===== config.mk =====
export PLATFORM = asap7
export DESIGN_NAME = color_point_detector
export DESIGN_NICKNAME = d
export VERILOG_FILES = /design/src/rtl/color_point_detector_pkg.sv /design/src/rtl/chroma_window_match.sv /design/src/rtl/color_point_detector.sv
export SDC_FILE = /design/constraint.sdc
export NUM_CORES = 1
export LEC_CHECK = 0
export ABC_AREA = 1
export BUFFER_PORTS_ARGS = -buffer_cell BUFx2_ASAP7_75t_R
export CORE_UTILIZATION = 40
export CORNER = TC
export CTS_CLUSTER_DIAMETER = 10
export DETAILED_ROUTE_END_ITERATION = 10
export GPL_ROUTABILITY_DRIVEN = 0
export PLACE_DENSITY = 0.65
export SYNTH_ARGS = -nofsm -noshare
export SYNTH_HDL_FRONTEND = slang
export SYNTH_HIERARCHICAL = 1
export SYNTH_MINIMUM_KEEP_SIZE = 0
export SYNTH_SLANG_ARGS = --single-unit

===== constraint.sdc =====
# times in ps, capacitances in fF
create_clock -name clk -period 930 [get_ports clk]
set_clock_uncertainty 5 [all_clocks]
set_input_delay 46.5 -clock clk [delete_from_list [all_inputs] [get_ports clk]]
set_output_delay 46.5 -clock clk [all_outputs]
set_load 2 [all_outputs]

===== src/rtl/color_point_detector_pkg.sv =====
// Shared types and constants for the color point detector: threshold
// register layout, coordinate widths and the disabled-window reset value.
package color_point_detector_pkg;

   localparam int unsigned NUM_COLORS = 4;
   localparam int unsigned COLOR_W    = 2;
   localparam int unsigned PIX_W      = 8;
   localparam int unsigned X_W        = 10;
   localparam int unsigned Y_W        = 9;
   localparam int unsigned HIT_W      = 8;
   localparam int unsigned CFG_ADDR_W = 4;

   localparam int unsigned    DEF_H_ACTIVE = 640;
   localparam int unsigned    DEF_V_ACTIVE = 480;
   localparam logic [PIX_W-1:0] DEF_Y_MIN  = 8'd32;
   localparam logic [HIT_W-1:0] DEF_MAX_HITS = 8'd255;

   // min above max makes a window unmatchable
   localparam logic [PIX_W-1:0] THR_MIN_RESET = 8'hFF;
   localparam logic [PIX_W-1:0] THR_MAX_RESET = 8'h00;

   typedef enum logic [1:0] {
      CR_MIN = 2'd0,
      CR_MAX = 2'd1,
      CB_MIN = 2'd2,
      CB_MAX = 2'd3
   } cfg_field_e;

   typedef struct packed {
      logic [PIX_W-1:0] cr_min;
      logic [PIX_W-1:0] cr_max;
      logic [PIX_W-1:0] cb_min;
      logic [PIX_W-1:0] cb_max;
   } window_t;

   localparam window_t WINDOW_DISABLED = '{
      cr_min: THR_MIN_RESET,
      cr_max: THR_MAX_RESET,
      cb_min: THR_MIN_RESET,
      cb_max: THR_MAX_RESET
   };

   // Returns the window with one threshold field replaced.
   function automatic window_t window_write(input window_t win,
                                            input cfg_field_e field,
                                            input logic [PIX_W-1:0] data);
      window_t w;
      w = win;
      case (field)
         CR_MIN: w.cr_min = data;
         CR_MAX: w.cr_max = data;
         CB_MIN: w.cb_min = data;
         CB_MAX: w.cb_max = data;
      endcase
      return w;
   endfunction

endpackage


===== src/rtl/chroma_window_match.sv =====
// Combinational test of one pixel against one color's chroma window and
// the luma floor; all bounds unsigned and inclusive.
module chroma_window_match
   import color_point_detector_pkg::*;
#(
   parameter logic [PIX_W-1:0] Y_MIN = DEF_Y_MIN
) (
   input  logic [PIX_W-1:0] y,
   input  logic [PIX_W-1:0] cr,
   input  logic [PIX_W-1:0] cb,
   input  window_t          win,
   output logic             match_c
);

   assign match_c = (y  >= Y_MIN)
                  & (cr >= win.cr_min) & (cr <= win.cr_max)
                  & (cb >= win.cb_min) & (cb <= win.cb_max);

endmodule


===== src/rtl/color_point_detector.sv =====
// Classifies active pixels against four programmable chroma windows and emits
// one (color, x, y) event per match, plus a frame marker during blanking.
module color_point_detector
   import color_point_detector_pkg::*;
#(
   parameter int unsigned       H_ACTIVE = DEF_H_ACTIVE,
   parameter int unsigned       V_ACTIVE = DEF_V_ACTIVE,
   parameter logic [PIX_W-1:0]  Y_MIN    = DEF_Y_MIN,
   parameter logic [HIT_W-1:0]  MAX_HITS = DEF_MAX_HITS
) (
   input  logic                  clk,
   input  logic                  reset_n,
   input  logic                  vid_valid,
   input  logic [PIX_W-1:0]      vid_y,
   input  logic [PIX_W-1:0]      vid_cr,
   input  logic [PIX_W-1:0]      vid_cb,
   input  logic                  vid_eol,
   input  logic                  vid_eof,
   input  logic                  cfg_we,
   input  logic [CFG_ADDR_W-1:0] cfg_addr,
   input  logic [PIX_W-1:0]      cfg_data,
   output logic [COLOR_W-1:0]    color,
   output logic [X_W-1:0]        interesting_x,
   output logic [Y_W-1:0]        interesting_y,
   output logic                  interesting_flag,
   output logic                  frame_flag
);

   localparam logic [X_W-1:0] X_SAT = '1;
   localparam logic [Y_W-1:0] Y_SAT = '1;
   localparam logic [X_W-1:0] H_LIM = X_W'(H_ACTIVE);
   localparam logic [Y_W-1:0] V_LIM = Y_W'(V_ACTIVE);

   logic [X_W-1:0] x_cnt;
   logic [Y_W-1:0] y_cnt;
   logic           synced;

   window_t [NUM_COLORS-1:0] cfg_win;
   window_t [NUM_COLORS-1:0] shadow_win;
   window_t [NUM_COLORS-1:0] active_win;
   logic                     shadow_load_c;
   logic [NUM_COLORS-1:0]    match_c;

   logic                  s1_valid;
   logic                  s1_eof;
   logic                  s1_synced;
   logic                  s1_in_active;
   logic [X_W-1:0]        s1_x;
   logic [Y_W-1:0]        s1_y;
   logic [NUM_COLORS-1:0] s1_match;

   logic [NUM_COLORS-1:0][HIT_W-1:0] hits;
   logic [COLOR_W-1:0]               win_color_c;
   logic                             any_match_c;
   logic                             fire_c;

   // Pixel position; saturating, frozen on gaps, cleared by end of frame.
   always_ff @(posedge clk or negedge reset_n) begin
      if (!reset_n) begin
         x_cnt  <= '0;
         y_cnt  <= '0;
         synced <= 1'b0;
      end else if (vid_valid) begin
         if (vid_eof) begin
            x_cnt  <= '0;
            y_cnt  <= '0;
            synced <= 1'b1;
         end else if (vid_eol) begin
            x_cnt <= '0;
            if (y_cnt != Y_SAT) y_cnt <= y_cnt + Y_W'(1);
         end else if (x_cnt != X_SAT) begin
            x_cnt <= x_cnt + X_W'(1);
         end
      end
   end

   // Frame-start pixel latches the shadow set; a same-cycle write lands after.
   assign shadow_load_c = vid_valid & (x_cnt == '0) & (y_cnt == '0);

   always_ff @(posedge clk or negedge reset_n) begin
      if (!reset_n) begin
         cfg_win    <= {NUM_COLORS{WINDOW_DISABLED}};
         shadow_win <= {NUM_COLORS{WINDOW_DISABLED}};
      end else begin
         if (shadow_load_c) shadow_win <= cfg_win;
         if (cfg_we) begin
            cfg_win[cfg_addr[3:2]] <= window_write(cfg_win[cfg_addr[3:2]],
                                                   cfg_field_e'(cfg_addr[1:0]),
                                                   cfg_data);
         end
      end
   end

   // The frame-start pixel itself is classified with the newly latched set.
   assign active_win = shadow_load_c ? cfg_win : shadow_win;

   for (genvar c = 0; c < NUM_COLORS; c++) begin : g_match
      chroma_window_match #(
         .Y_MIN (Y_MIN)
      ) u_match (
         .y       (vid_y),
         .cr      (vid_cr),
         .cb      (vid_cb),
         .win     (active_win[c]),
         .match_c (match_c[c])
      );
   end

   // Stage 1: registered classification and position.
   always_ff @(posedge clk or negedge reset_n) begin
      if (!reset_n) begin
         s1_valid     <= 1'b0;
         s1_eof       <= 1'b0;
         s1_synced    <= 1'b0;
         s1_in_active <= 1'b0;
         s1_x         <= '0;
         s1_y         <= '0;
         s1_match     <= '0;
      end else begin
         s1_valid     <= vid_valid;
         s1_eof       <= vid_valid & vid_eof;
         s1_synced    <= synced | (vid_valid & vid_eof);
         s1_in_active <= (x_cnt < H_LIM) & (y_cnt < V_LIM);
         s1_x         <= x_cnt;
         s1_y         <= y_cnt;
         s1_match     <= match_c;
      end
   end

   // Lowest matching index wins; capped colors are dropped.
   always_comb begin
      win_color_c = '0;
      any_match_c = 1'b0;
      for (int c = NUM_COLORS - 1; c >= 0; c--) begin
         if (s1_match[c]) begin
            win_color_c = COLOR_W'(c);
            any_match_c = 1'b1;
         end
      end
      fire_c = s1_valid & s1_in_active & s1_synced & any_match_c
             & (hits[win_color_c] < MAX_HITS);
   end

   // Stage 2: event outputs, frame marker and per-frame hit counts.
   always_ff @(posedge clk or negedge reset_n) begin
      if (!reset_n) begin
         color            <= '0;
         interesting_x    <= '0;
         interesting_y    <= '0;
         interesting_flag <= 1'b0;
         frame_flag       <= 1'b0;
         hits             <= '0;
      end else begin
         interesting_flag <= fire_c;
         if (fire_c) begin
            color         <= win_color_c;
            interesting_x <= s1_x;
            interesting_y <= s1_y;
         end
         if (s1_valid) frame_flag <= s1_eof;
         if (s1_eof) begin
            hits <= '0;
         end else if (fire_c) begin
            hits[win_color_c] <= hits[win_color_c] + HIT_W'(1);
         end
      end
   end

endmodule


==> results of run 1 <==
worst paths after layout:
check                             from              end  slack (ps)  cells after the start
min in group clk           cfg_data[5]      cfg_win[77]           6                      4
setup / recovery           s1_match[0]         hits[15]         340                     12
hold reg to reg                 synced        s1_synced          48                      1
hold / removal                 reset_n  shadow_win[126]           6                      4
max in group asynchronous      reset_n   shadow_win[72]         710                      5
setup reg to reg           s1_match[0]         hits[15]         340                     12
synthesized netlist by cell type (all sizes together) (8+ instances only):
library cell and instances:
AND3 10, AO22 35, NAND2 288, INV 368
XNOR2 32, AND2 24, XOR2 50, DFFASRHQN 358
BUF 91, MAJ 8, AOI21 91, OA21 135
OAI22 36, AO32 8, NAND3 43, AOI22 19
NOR2 315, AO21 223, OAI21 98
sequential cells by signal, summed over array words and instances (netlist names), 2 cells and up:
name and cells:
hits 32, color 2, x_cnt 10, s1_match 4, interesting_y 9, shadow_win 128, s1_x 10, s1_y 9
interesting_x 10, y_cnt 9, cfg_win 128
area by class of cell:
class / instances / share of cell area, %
timing repair buffer: 97 / 2.34
tie: 358 / 4.53
clock inverter: 19 / 1.11
clock buffer: 29 / 2.38
multi-input combinational: 1441 / 43.5
sequential: 358 / 39.3
tap: 256 / 2.16
inverter: 368 / 4.72
power groups by stage:
stage	Sequential (W)	Clock [W]	Combinational, W
4_1_cts	0.000621	0.000410	0.000881
6_report	0.000620	0.000403	0.000883
3_5_place_dp	0.000630	0	0.000875
2_1_floorplan	0.000625	0	0.000789
5_1_grt	0.000625	0.000424	0.000927
3_3_place_gp	0.000629	0	0.000864
repair_timing:
action | in CTS | in global routing
setup buffers | 0 | 0
endpoints found under the hold margin | 126 | 0
hold buffers | 18 | 0
worst min-delay path, cell delays in order:
cell and delay [ps]:
BUFx2 13, BUFx2 16, BUFx2 16, BUFx8 29
cell families (layout without fill, tap and decap cells):
kind of cell / Yosys count / after routing / share of synthesized area, %
AOI/OAI and AO/OA: 650 / 650 / 22.5
other: 1 / 358 / 0.0141
buffers and inverters: 459 / 513 / 7.62
xor gates and xnor gates: 82 / 82 / 4.33
and+or+nand+nor: 701 / 701 / 21.4
DFF: 358 / 358 / 43.9
adders and majority gates: 8 / 8 / 0.339
per-stage QoR:
stage,setup WS (ps),hold slack (ps)
finish,340,5.71
global route,311,1.09
CTS,344,0.00817
detailed placement,347,51.5
global placement,351,51.3
floorplan,505,14.8
per-layer routing:
layer / track usage (%) / share of wire (%)
M7: 0 / 0
M6: 0 / 0
M5: 1.17 / 1.9
M4: 1.91 / 9.7
M3: 17.7 / 50
M2: 20.7 / 38
==> summary.txt, run 1 <==
Run status
  – Outcome: completed

Floorplanning
  – Core area: 764 µm²
  – Initial Utilization: 40.5%
  – Io pins: 65
  – Die W: 29.8 µm
  – Rows: 102
  – Die span in y: 29.8 µm
  – Die ar.: 889 µm²

Power and ir drop
  – Int Power: 0.00112 W
  – Clk network pwr share: 21.2%
  – Net Sw Power: 0.000790 W
  – Sw frac: 41.5%
  – Pwr Total: 0.00191 W
  – Seq pwr share: 32.5%
  – Logic pwr share: 46.3%
  – Max VDD drop: 2.16 mV
  – Static leakage: 216 nW
  – P per Cell Area: 5520 nW/µm²

Clocking
  – CTS tree: done
  – H-tree depth: 1
  – Clock tree buffer depth: 3
  – TritonCTS Sinks: 358
  – Clock transition at the registers of the reported paths: 16 ps
  – TritonCTS Buffers: 26
  – Root Driver: BUFx8
  – Worst skew pair latency: 102 ps

Yosys
  – Synth top area share: 43.9%
  – Synthesized instance count: 2,259
  – Syn Std Cell Area: 309 µm²
  – Post-Syn Area per Cell: 0.137 µm²
  – Asr flop ratio synth: 100%
  – Top_reg_cell synth: DFFASRHQNx1
  – Dominant cell type by area after synthesis: DFFASRHQNx1
  – Post-synth cell types: 38
  – Sequential area share after synthesis: 43.9%
  – #FFs+latches synth: 358
  – Ranking of synthesized cells by area: DFFASRHQNx1 44%, NOR2x1 8.7%, NAND2x1 7.9%
  – Synth warnings: 36

Route
  – Routed length on M2: 2390 µm
  – DR vias: 20,100
  – Antenna Nets Post-Route: 0
  – WL/cell: 2.15 µm
  – M3 wire length: 3180 µm
  – Routed M4 length: 614 µm
  – Iteration-0 DRC count of the detailed router: 420
  – Detailed-route DRC error count: 0
  – DR pass1 iterations: 6
  – Number of vias per cell: 6.87
  – WL final: 6300 µm

Cells and area
  – Synth-to-layout area growth: 11.6%
  – Number of fill cells in the layout: 3,716
  – Final Util: 45.2%
  – N_diodes: 0
  – Multi-input combinational cell area: 150 µm²
  – Final non-filler cell total: 2,926
  – Register area: 136 µm²
  – Share of layout cells above drive strength 1: 15.5%
  – Final nets: 2,692
  – Final Cell Area: 345 µm²
  – Most frequent cells in the layout: 358 x DFFASRHQNx1, 358 x TIEHIx1, 357 x INVx1

Worst setup path
  – Crit end category: flip-flop
  – Max incr delay on CP: 76 ps
  – Largest driver fanout on the critical path: 44
  – Worst EP arrival: 664 ps
  – Crit path max-delay family: buffers and inverters
  – Critical Path Source Type: flip-flop
  – Slowest cell on the critical path: INVx2
  – Crit path kind: flip-flop to flip-flop
  – CP most frequent cell: OAI21x1
  – CP cell instances: BUFx3 -> INVx2 -> OAI21x1 -> AOI21x1 -> NOR2x1 -> NOR2x1 -> NAND2x1 -> OAI21x1 -> BUFx3 -> NOR2x2 -> OAI21x1 -> NAND2x1
  – CP required: 1004 ps
  – Critical path buffers and inverters: 3

STA
  – Worst-Margin Slew: 256 ps
  – Final setup violation count: 0
  – Unrepaired setup endpoints after global routing: no
  – Min Tclk post-route: 590 ps
  – Count of pins over their slew limit: 0
  – Max Clk Rate: 1.69 GHz
  – Final hold vios: 0
  – Final period utilization: 63.4%
  – TNS Setup: 0 ps
  – Worst slew margin: 20.1%

Global route
  – First-pass GRT wire length: 9860 µm
  – Largest net degree at the start of global routing: 121
  – GRT overflow: 0
  – Total GRT Usage: 8.51%
  – Number of global-route vias before repair: 18,400

Placed design
  – Placed cells: 2,858
  – Hpwl dp: 4370 µm
  – Port buffer count: 59
  – Post-Place Cell Area: 331 µm²

Job
  – Max cap viols: 0

Hold path
  – Worst Hold Class: input pin to async pin
(Power assumes the default switching activity.)
==> run 2: changes to the inputs <==
==> constraint.sdc (replaced) <==
# times in ps, capacitances in fF
create_clock -name clk -period 580 [get_ports clk]
set_clock_uncertainty 5 [all_clocks]
set_input_delay 29 -clock clk [delete_from_list [all_inputs] [get_ports clk]]
set_output_delay 29 -clock clk [all_outputs]
set_load 2 [all_outputs]
==> run 2 against run 1 <==
Setup slack worse by 260 ps. Sequential share of layout area shrank 0.16 points. Sequential power increased by 61%. Register-to-register slack got worse by 260 ps. Final cell count is 0.55% higher. Routed wire length up 0.70%. Clock power grew 60%. First-iteration DRC count up 6.7%. Core utilization is 0.18 points higher. Critical endpoint unchanged. Combinational power rose by 61%.
==> summary.txt, run 2 (same netlist as run 1, synthesis figures left out) <==
Placed design
  – Placed cells: 2,866 (+0.28%)
  – Port buffer count: 59 (unchanged)
  – Hpwl dp: 4470 µm (+2.3%)

Worst setup path
  – Slowest cell on the critical path: DFFASRHQNx1
  – Crit end category: flip-flop
  – CP most frequent cell: OAI21x1
  – CP required: 651 ps (-353 ps)
  – Max incr delay on CP: 78 ps (+2 ps)
  – CP cell instances: INVx1 -> OAI21x1 -> BUFx6f -> NAND3x1 -> AOI21x1 -> NOR2x1 -> NOR2x1 -> NAND2x1 -> OAI21x1 -> BUFx6f -> NOR2x2 -> OAI21x1 -> NAND2x1
  – Largest driver fanout on the critical path: 40 (-9.1%)
  – Crit path kind: flip-flop to flip-flop
  – Critical Path Source Type: flip-flop
  – Worst EP arrival: 571 ps (-93 ps)

Route
  – Routed length on M2: 2450 µm (+2.3%)
  – Iteration-0 DRC count of the detailed router: 448 (+6.7%)
  – Highest metal used: M5
  – Antenna Nets Post-Route: 0 (unchanged)
  – WL/cell: 2.16 µm (+0.15%)
  – WL final: 6350 µm (+0.70%)
  – Number of vias per cell: 6.99 (+1.7%)
  – Detailed-route DRC error count: 0 (unchanged)
  – DR vias: 20,600 (+2.3%)
  – DR pass1 iterations: 4 (-2)
  – M3 wire length: 3230 µm (+1.6%)
  – Routed M4 length: 562 µm (-8.5%)

STA
  – Unrepaired setup endpoints after global routing: no
  – Final hold vios: 0 (unchanged)
  – Max Clk Rate: 2.00 GHz (+18%)
  – Min Tclk post-route: 500 ps (-90.2 ps)
  – Count of pins over their slew limit: 0 (unchanged)
  – Final setup violation count: 0 (unchanged)
  – Worst-Margin Slew: 253 ps (-2.62 ps)
  – Final period utilization: 86.2% (+23 points)
  – Worst slew margin: 21.0% (+0.82 points)
  – TNS Setup: 0 ps (unchanged)

Clocking
  – TritonCTS Sinks: 358 (unchanged)
  – Root Driver: BUFx8
  – TritonCTS Buffers: 26 (unchanged)
  – Worst skew pair latency: 100 ps (-2 ps)
  – H-tree depth: 1 (unchanged)
  – CTS tree: done
  – Clock transition at the registers of the reported paths: 16 ps (about the same)
  – Clock tree buffer depth: 3 (unchanged)

Cells and area
  – Share of layout cells above drive strength 1: 16.0% (+0.50 points)
  – Most frequent cells in the layout: 358 x DFFASRHQNx1, 358 x TIEHIx1, 357 x INVx1
  – N_diodes: 0 (unchanged)
  – Final non-filler cell total: 2,942 (+0.55%)
  – Final nets: 2,711 (+0.71%)
  – Largest regs: cfg_win x128, shadow_win x128, hits x32
  – Synth-to-layout area growth: 12.1%
  – Number of fill cells in the layout: 3,742 (+0.70%)

Floorplanning
  – Rows: 102 (unchanged)
  – Core area: 764 µm² (unchanged)
  – Die span in y: 29.8 µm (unchanged)
  – Die ar.: 889 µm² (unchanged)
  – Initial Utilization: 40.5% (unchanged)
  – Io pins: 65 (unchanged)
  – Die W: 29.8 µm (unchanged)

Run status
  – Outcome: completed

Power and ir drop
  – Static leakage: 219 nW (+1.3%)
  – Max VDD drop: 3.46 mV (+60%)
  – P per Cell Area: 8830 nW/µm² (+60%)

Global route
  – GRT overflow: 0 (unchanged)
  – First-pass GRT wire length: 9950 µm (+0.91%)
  – Largest net degree at the start of global routing: 84 (-31%)
  – Number of global-route vias before repair: 18,500 (+0.49%)
  – Total GRT Usage: 8.54% (+0.037 points)

Hold path
  – Worst Hold Class: input pin to flip-flop

Job
  – Max cap viols: 0 (unchanged)
-- run 2: worst paths after layout --
check                             from     endpoint  slack, ps  cells past startpoint
setup / recovery           s1_match[2]     hits[15]         80                     13
hold / removal                vid_y[6]  s1_match[0]          7                      6
setup reg to reg           s1_match[2]     hits[15]         80                     13
hold reg to reg               hits[27]     hits[27]         51                      1
max in group asynchronous      reset_n  cfg_win[75]        404                      6
min in group asynchronous      reset_n  cfg_win[20]         11                      6
-- run 2: per-layer routing --
layer  vias up  global-route usage (%)
M5           0                    1.07
M2       11900                    21.0
M4          83                    1.68
M6           0                       0
M1        7617                       -
M3        1023                    17.8
M7           -                       0
-- run 2: critical path, delay by kind of cell (launching register included) --
kind                   cells  cell delay (ps)
AOI/OAI and AO/OA          4              100
DFF                        1               78
and+or+nand+nor            6              171
buffers and inverters      3              112
-- run 2: power by group --
group	total (W)	switching [W]	internal, W
Sequential	0.000997	0.0000863	0.000911
Clock	0.000645	0.000299	0.000346
Combinational	0.00142	0.000864	0.000557
Total	0.00306	0.00125	0.00181
-- run 2: layout make-up --
| class | instances | area, µm² | area share (%) |
|---|---|---|---|
| Clock buffer | 32 | 9.05 | 2.61 |
| Clock inverter | 13 | 2.57 | 0.740 |
| Inverter | 368 | 16.3 | 4.70 |
| Multi-Input combinational cell | 1441 | 150 | 43.3 |
| Sequential cell | 358 | 136 | 39.1 |
| Tap cell | 256 | 7.46 | 2.15 |
| Tie cell | 358 | 15.7 | 4.52 |
| Timing Repair Buffer | 116 | 9.91 | 2.86 |
-- run 2: through the flow --
stage | cell area (µm²) | hold slack [ps] | power (W) | utilization [%] | worst slack [ps]
2_1_floorplan | 325 | -2.67 | 0.00227 | - | 155
3_3_place_gp | 333 | 38.2 | 0.00241 | 43.5 | 89.7
3_5_place_dp | 333 | 38.3 | 0.00243 | 43.5 | 85.5
5_1_grt | 347 | 1.84 | 0.00317 | 45.4 | 62.3
6_report | 347 | 6.76 | 0.00306 | 45.4 | 80.3
4_1_cts | 347 | 0.151 | 0.00307 | 45.3 | 83.3
-- run 2: repair_timing --
item | in CTS | in global routing
endpoints found under the hold margin | 222 | 4
setup buffers | 0 | 0
hold buffers | 30 | 1
==> run 3: changes to the inputs <==
--- a/config.mk
+++ b/config.mk
@@ -10,9 +10,11 @@
 export CORE_UTILIZATION = 40
 export CORNER = TC
 export CTS_CLUSTER_DIAMETER = 10
+export CTS_CLUSTER_SIZE = 30
 export DETAILED_ROUTE_END_ITERATION = 10
 export GPL_ROUTABILITY_DRIVEN = 0
 export PLACE_DENSITY = 0.65
+export RECOVER_POWER = 100
 export SYNTH_ARGS = -nofsm -noshare
 export SYNTH_HDL_FRONTEND = slang
 export SYNTH_HIERARCHICAL = 1
==> run 3 against run 2 <==
The run now ends with slew limit unresolved. Total power down 0.32%. Register-to-register slack worse by 28 ps. Count of clock-buffer cells in the layout down 6. Hold slack worse by 2.2 ps. Critical path depth unchanged. Via count down 0.45%. Final cell count about the same. Non-clock buffer count down 2. Clock power down 0.8%. Combinational power about the same. Setup slack worse by 28 ps. Core utilization down 0.12 points.
==> summary.txt, run 3 (same netlist as run 1, synthesis figures left out) <==
Worst setup path
  – CP required: 649 ps (-2 ps)
  – Crit path kind: flip-flop to flip-flop
  – Crit end category: flip-flop
  – Largest driver fanout on the critical path: 40 (unchanged)
  – Worst EP arrival: 597 ps (+26 ps)
  – Reg2reg path depth: 13 (unchanged)
  – FF-to-FF setup slack: 52 ps (-28 ps)
  – Worst r2r dst: hits[7]
  – Critical R2R Launch: s1_match[2]
  – Critical Path Source Type: flip-flop

Floorplanning
  – Rows: 102 (unchanged)
  – Io pins: 65 (unchanged)
  – Die ar.: 889 µm² (unchanged)
  – Die W: 29.8 µm (unchanged)
  – Initial Utilization: 40.5% (unchanged)
  – Die span in y: 29.8 µm (unchanged)
  – Core area: 764 µm² (unchanged)

Cells and area
  – Most frequent cells in the layout: 358 x DFFASRHQNx1, 358 x TIEHIx1, 357 x INVx1
  – Multi-input combinational cell area: 150 µm² (unchanged)
  – N_diodes: 0 (unchanged)
  – Synth-to-layout area growth: 11.8%
  – Share of layout cells above drive strength 1: 15.9% (-0.063 points)
  – Register area: 136 µm² (unchanged)
  – Final nets: 2,708 (-0.11%)
  – Final Cell Area: 346 µm² (-0.27%)
  – Largest regs: cfg_win x128, shadow_win x128, hits x32
  – Final Util: 45.2% (-0.12 points)
  – Number of fill cells in the layout: 3,742 (unchanged)

Global route
  – Largest net degree at the start of global routing: 84 (unchanged)
  – Number of global-route vias before repair: 18,400 (-0.19%)
  – Total GRT Usage: 8.53% (-0.0097 points)
  – GRT overflow: 0 (unchanged)
  – First-pass GRT wire length: 9940 µm (-0.12%)

Route
  – Antenna Nets Post-Route: 0 (unchanged)
  – WL final: 6340 µm (-0.19%)
  – Detailed-route DRC error count: 0 (unchanged)
  – Highest metal used: M5
  – M3 wire length: 3220 µm (-0.22%)
  – Routed length on M2: 2450 µm (+0.20%)
  – WL/cell: 2.16 µm (-0.12%)
  – DR pass1 iterations: 4 (unchanged)
  – Iteration-0 DRC count of the detailed router: 460 (+2.7%)
  – Number of vias per cell: 6.97 (-0.38%)
  – Routed M4 length: 559 µm (-0.53%)
  – DR vias: 20,500 (-0.45%)

Power and ir drop
  – Max VDD drop: 3.13 mV (-9.3%)
  – Static leakage: 216 nW (-1.0%)
  – P per Cell Area: 8830 nW/µm² (about the same)
  – Pwr Total: 0.00305 W (-0.32%)

STA
  – Min Tclk post-route: 528 ps (+28.1 ps)
  – Max Clk Rate: 1.89 GHz (-5.3%)
  – Worst-Margin Slew: 477 ps (+224 ps)
  – TNS Setup: 0 ps (unchanged)
  – Unrepaired setup endpoints after global routing: no
  – Final setup violation count: 0 (unchanged)
  – Count of pins over their slew limit: 313 (+313)
  – Final period utilization: 91.0% (+4.8 points)
  – Worst slew margin: -49.0% (-70 points)
  – Worst setup margin: 52.2 ps (-28.1 ps)
  – Final hold vios: 0 (unchanged)

Clocking
  – Clock tree buffer depth: 3 (unchanged)
  – TritonCTS Buffers: 25 (-3.8%)
  – CTS tree: done
  – TritonCTS Sinks: 358 (unchanged)
  – Clock transition at the registers of the reported paths: 21 ps (+5 ps)
  – CTS hold repair buffers: 28 (-6.7%)
  – Root Driver: BUFx8
  – Worst skew pair latency: 100 ps (about the same)
  – Setup bufs post-CTS: 0 (unchanged)
  – H-tree depth: 1 (unchanged)

Placed design
  – Post-Place Cell Area: 333 µm² (unchanged)
  – Port buffer count: 59 (unchanged)
  – Worst slack, placed: 85.5 ps (unchanged)
  – Hpwl dp: 4470 µm (unchanged)

Hold path
  – Worst Hold Launch: cfg_data[0]
  – Hold Path Depth: 5 (-1)
  – Worst Hold Class: input pin to flip-flop
  – Hold Path Sink: cfg_win[112]

Job
  – Max cap viols: 0 (unchanged)

Run status
  – Outcome: complete, but fails checks
  – Failing checks: slew limit
-- run 3: changes by cell type in the layout (fill, tap and decap cells not counted), sizes merged --
cell / change
INV: +5
CKINVDC: +1
BUF: -8
-- run 3: per-layer routing --
layer / track usage (%) / vias up
M1: - / 7613
M2: 21.0 / 11800
M3: 17.9 / 1001
M4: 1.71 / 77
M5: 1.02 / 0
M6: 0 / 0
M7: 0 / -
-- run 3: worst max-delay path by stage --
stage | depth (start not counted) | startpoint | end
after floorplan | 14 | x_cnt[8] | s1_match[0]
after global placement | 13 | s1_match[2] | hits[15]
after detailed placement | 13 | s1_match[2] | hits[7]
after CTS | 13 | s1_match[2] | hits[7]
after global routing | 13 | s1_match[2] | hits[7]
final | 13 | s1_match[2] | hits[7]
-- run 3: power by group --
| group | internal, W | switching (W) |
|---|---|---|
| clock | 0.000316 | 0.000324 |
| sequential | 0.000910 | 0.0000862 |
| combinational | 0.000552 | 0.000865 |
| total | 0.00178 | 0.00127 |
-- run 3: area by class of cell --
class | count | share of cell area, %
clock buffer | 26 | 2.25
clock inverter | 19 | 1.11
inverter | 368 | 4.71
multi-input combinational | 1441 | 43.4
sequential | 358 | 39.2
tap | 256 | 2.16
tie | 358 | 4.53
timing repair buffer | 114 | 2.60
-- run 3: metrics by stage --
| stage | hold slack (ps) | cells |
|---|---|---|
| floorplan | -2.67 | 2616 |
| global route | 1.56 | 2940 |
| finish | 4.57 | 2940 |
| CTS | 0.433 | 2939 |
| global placement | 38.2 | 2866 |
| detailed placement | 38.3 | 2866 |
-- run 3: critical path, cell delays in order, from the launching register on --
cell,delay [ps]
DFFASRHQNx1,78
INVx1,28
OAI21x1,48
BUFx2,72
NAND3x1,28
AOI21x1,15
NOR2x1,39
NOR2x1,35
NAND2x1,31
OAI21x1,17
BUFx6f,34
NOR2x2,31
OAI21x1,18
NAND2x1,15
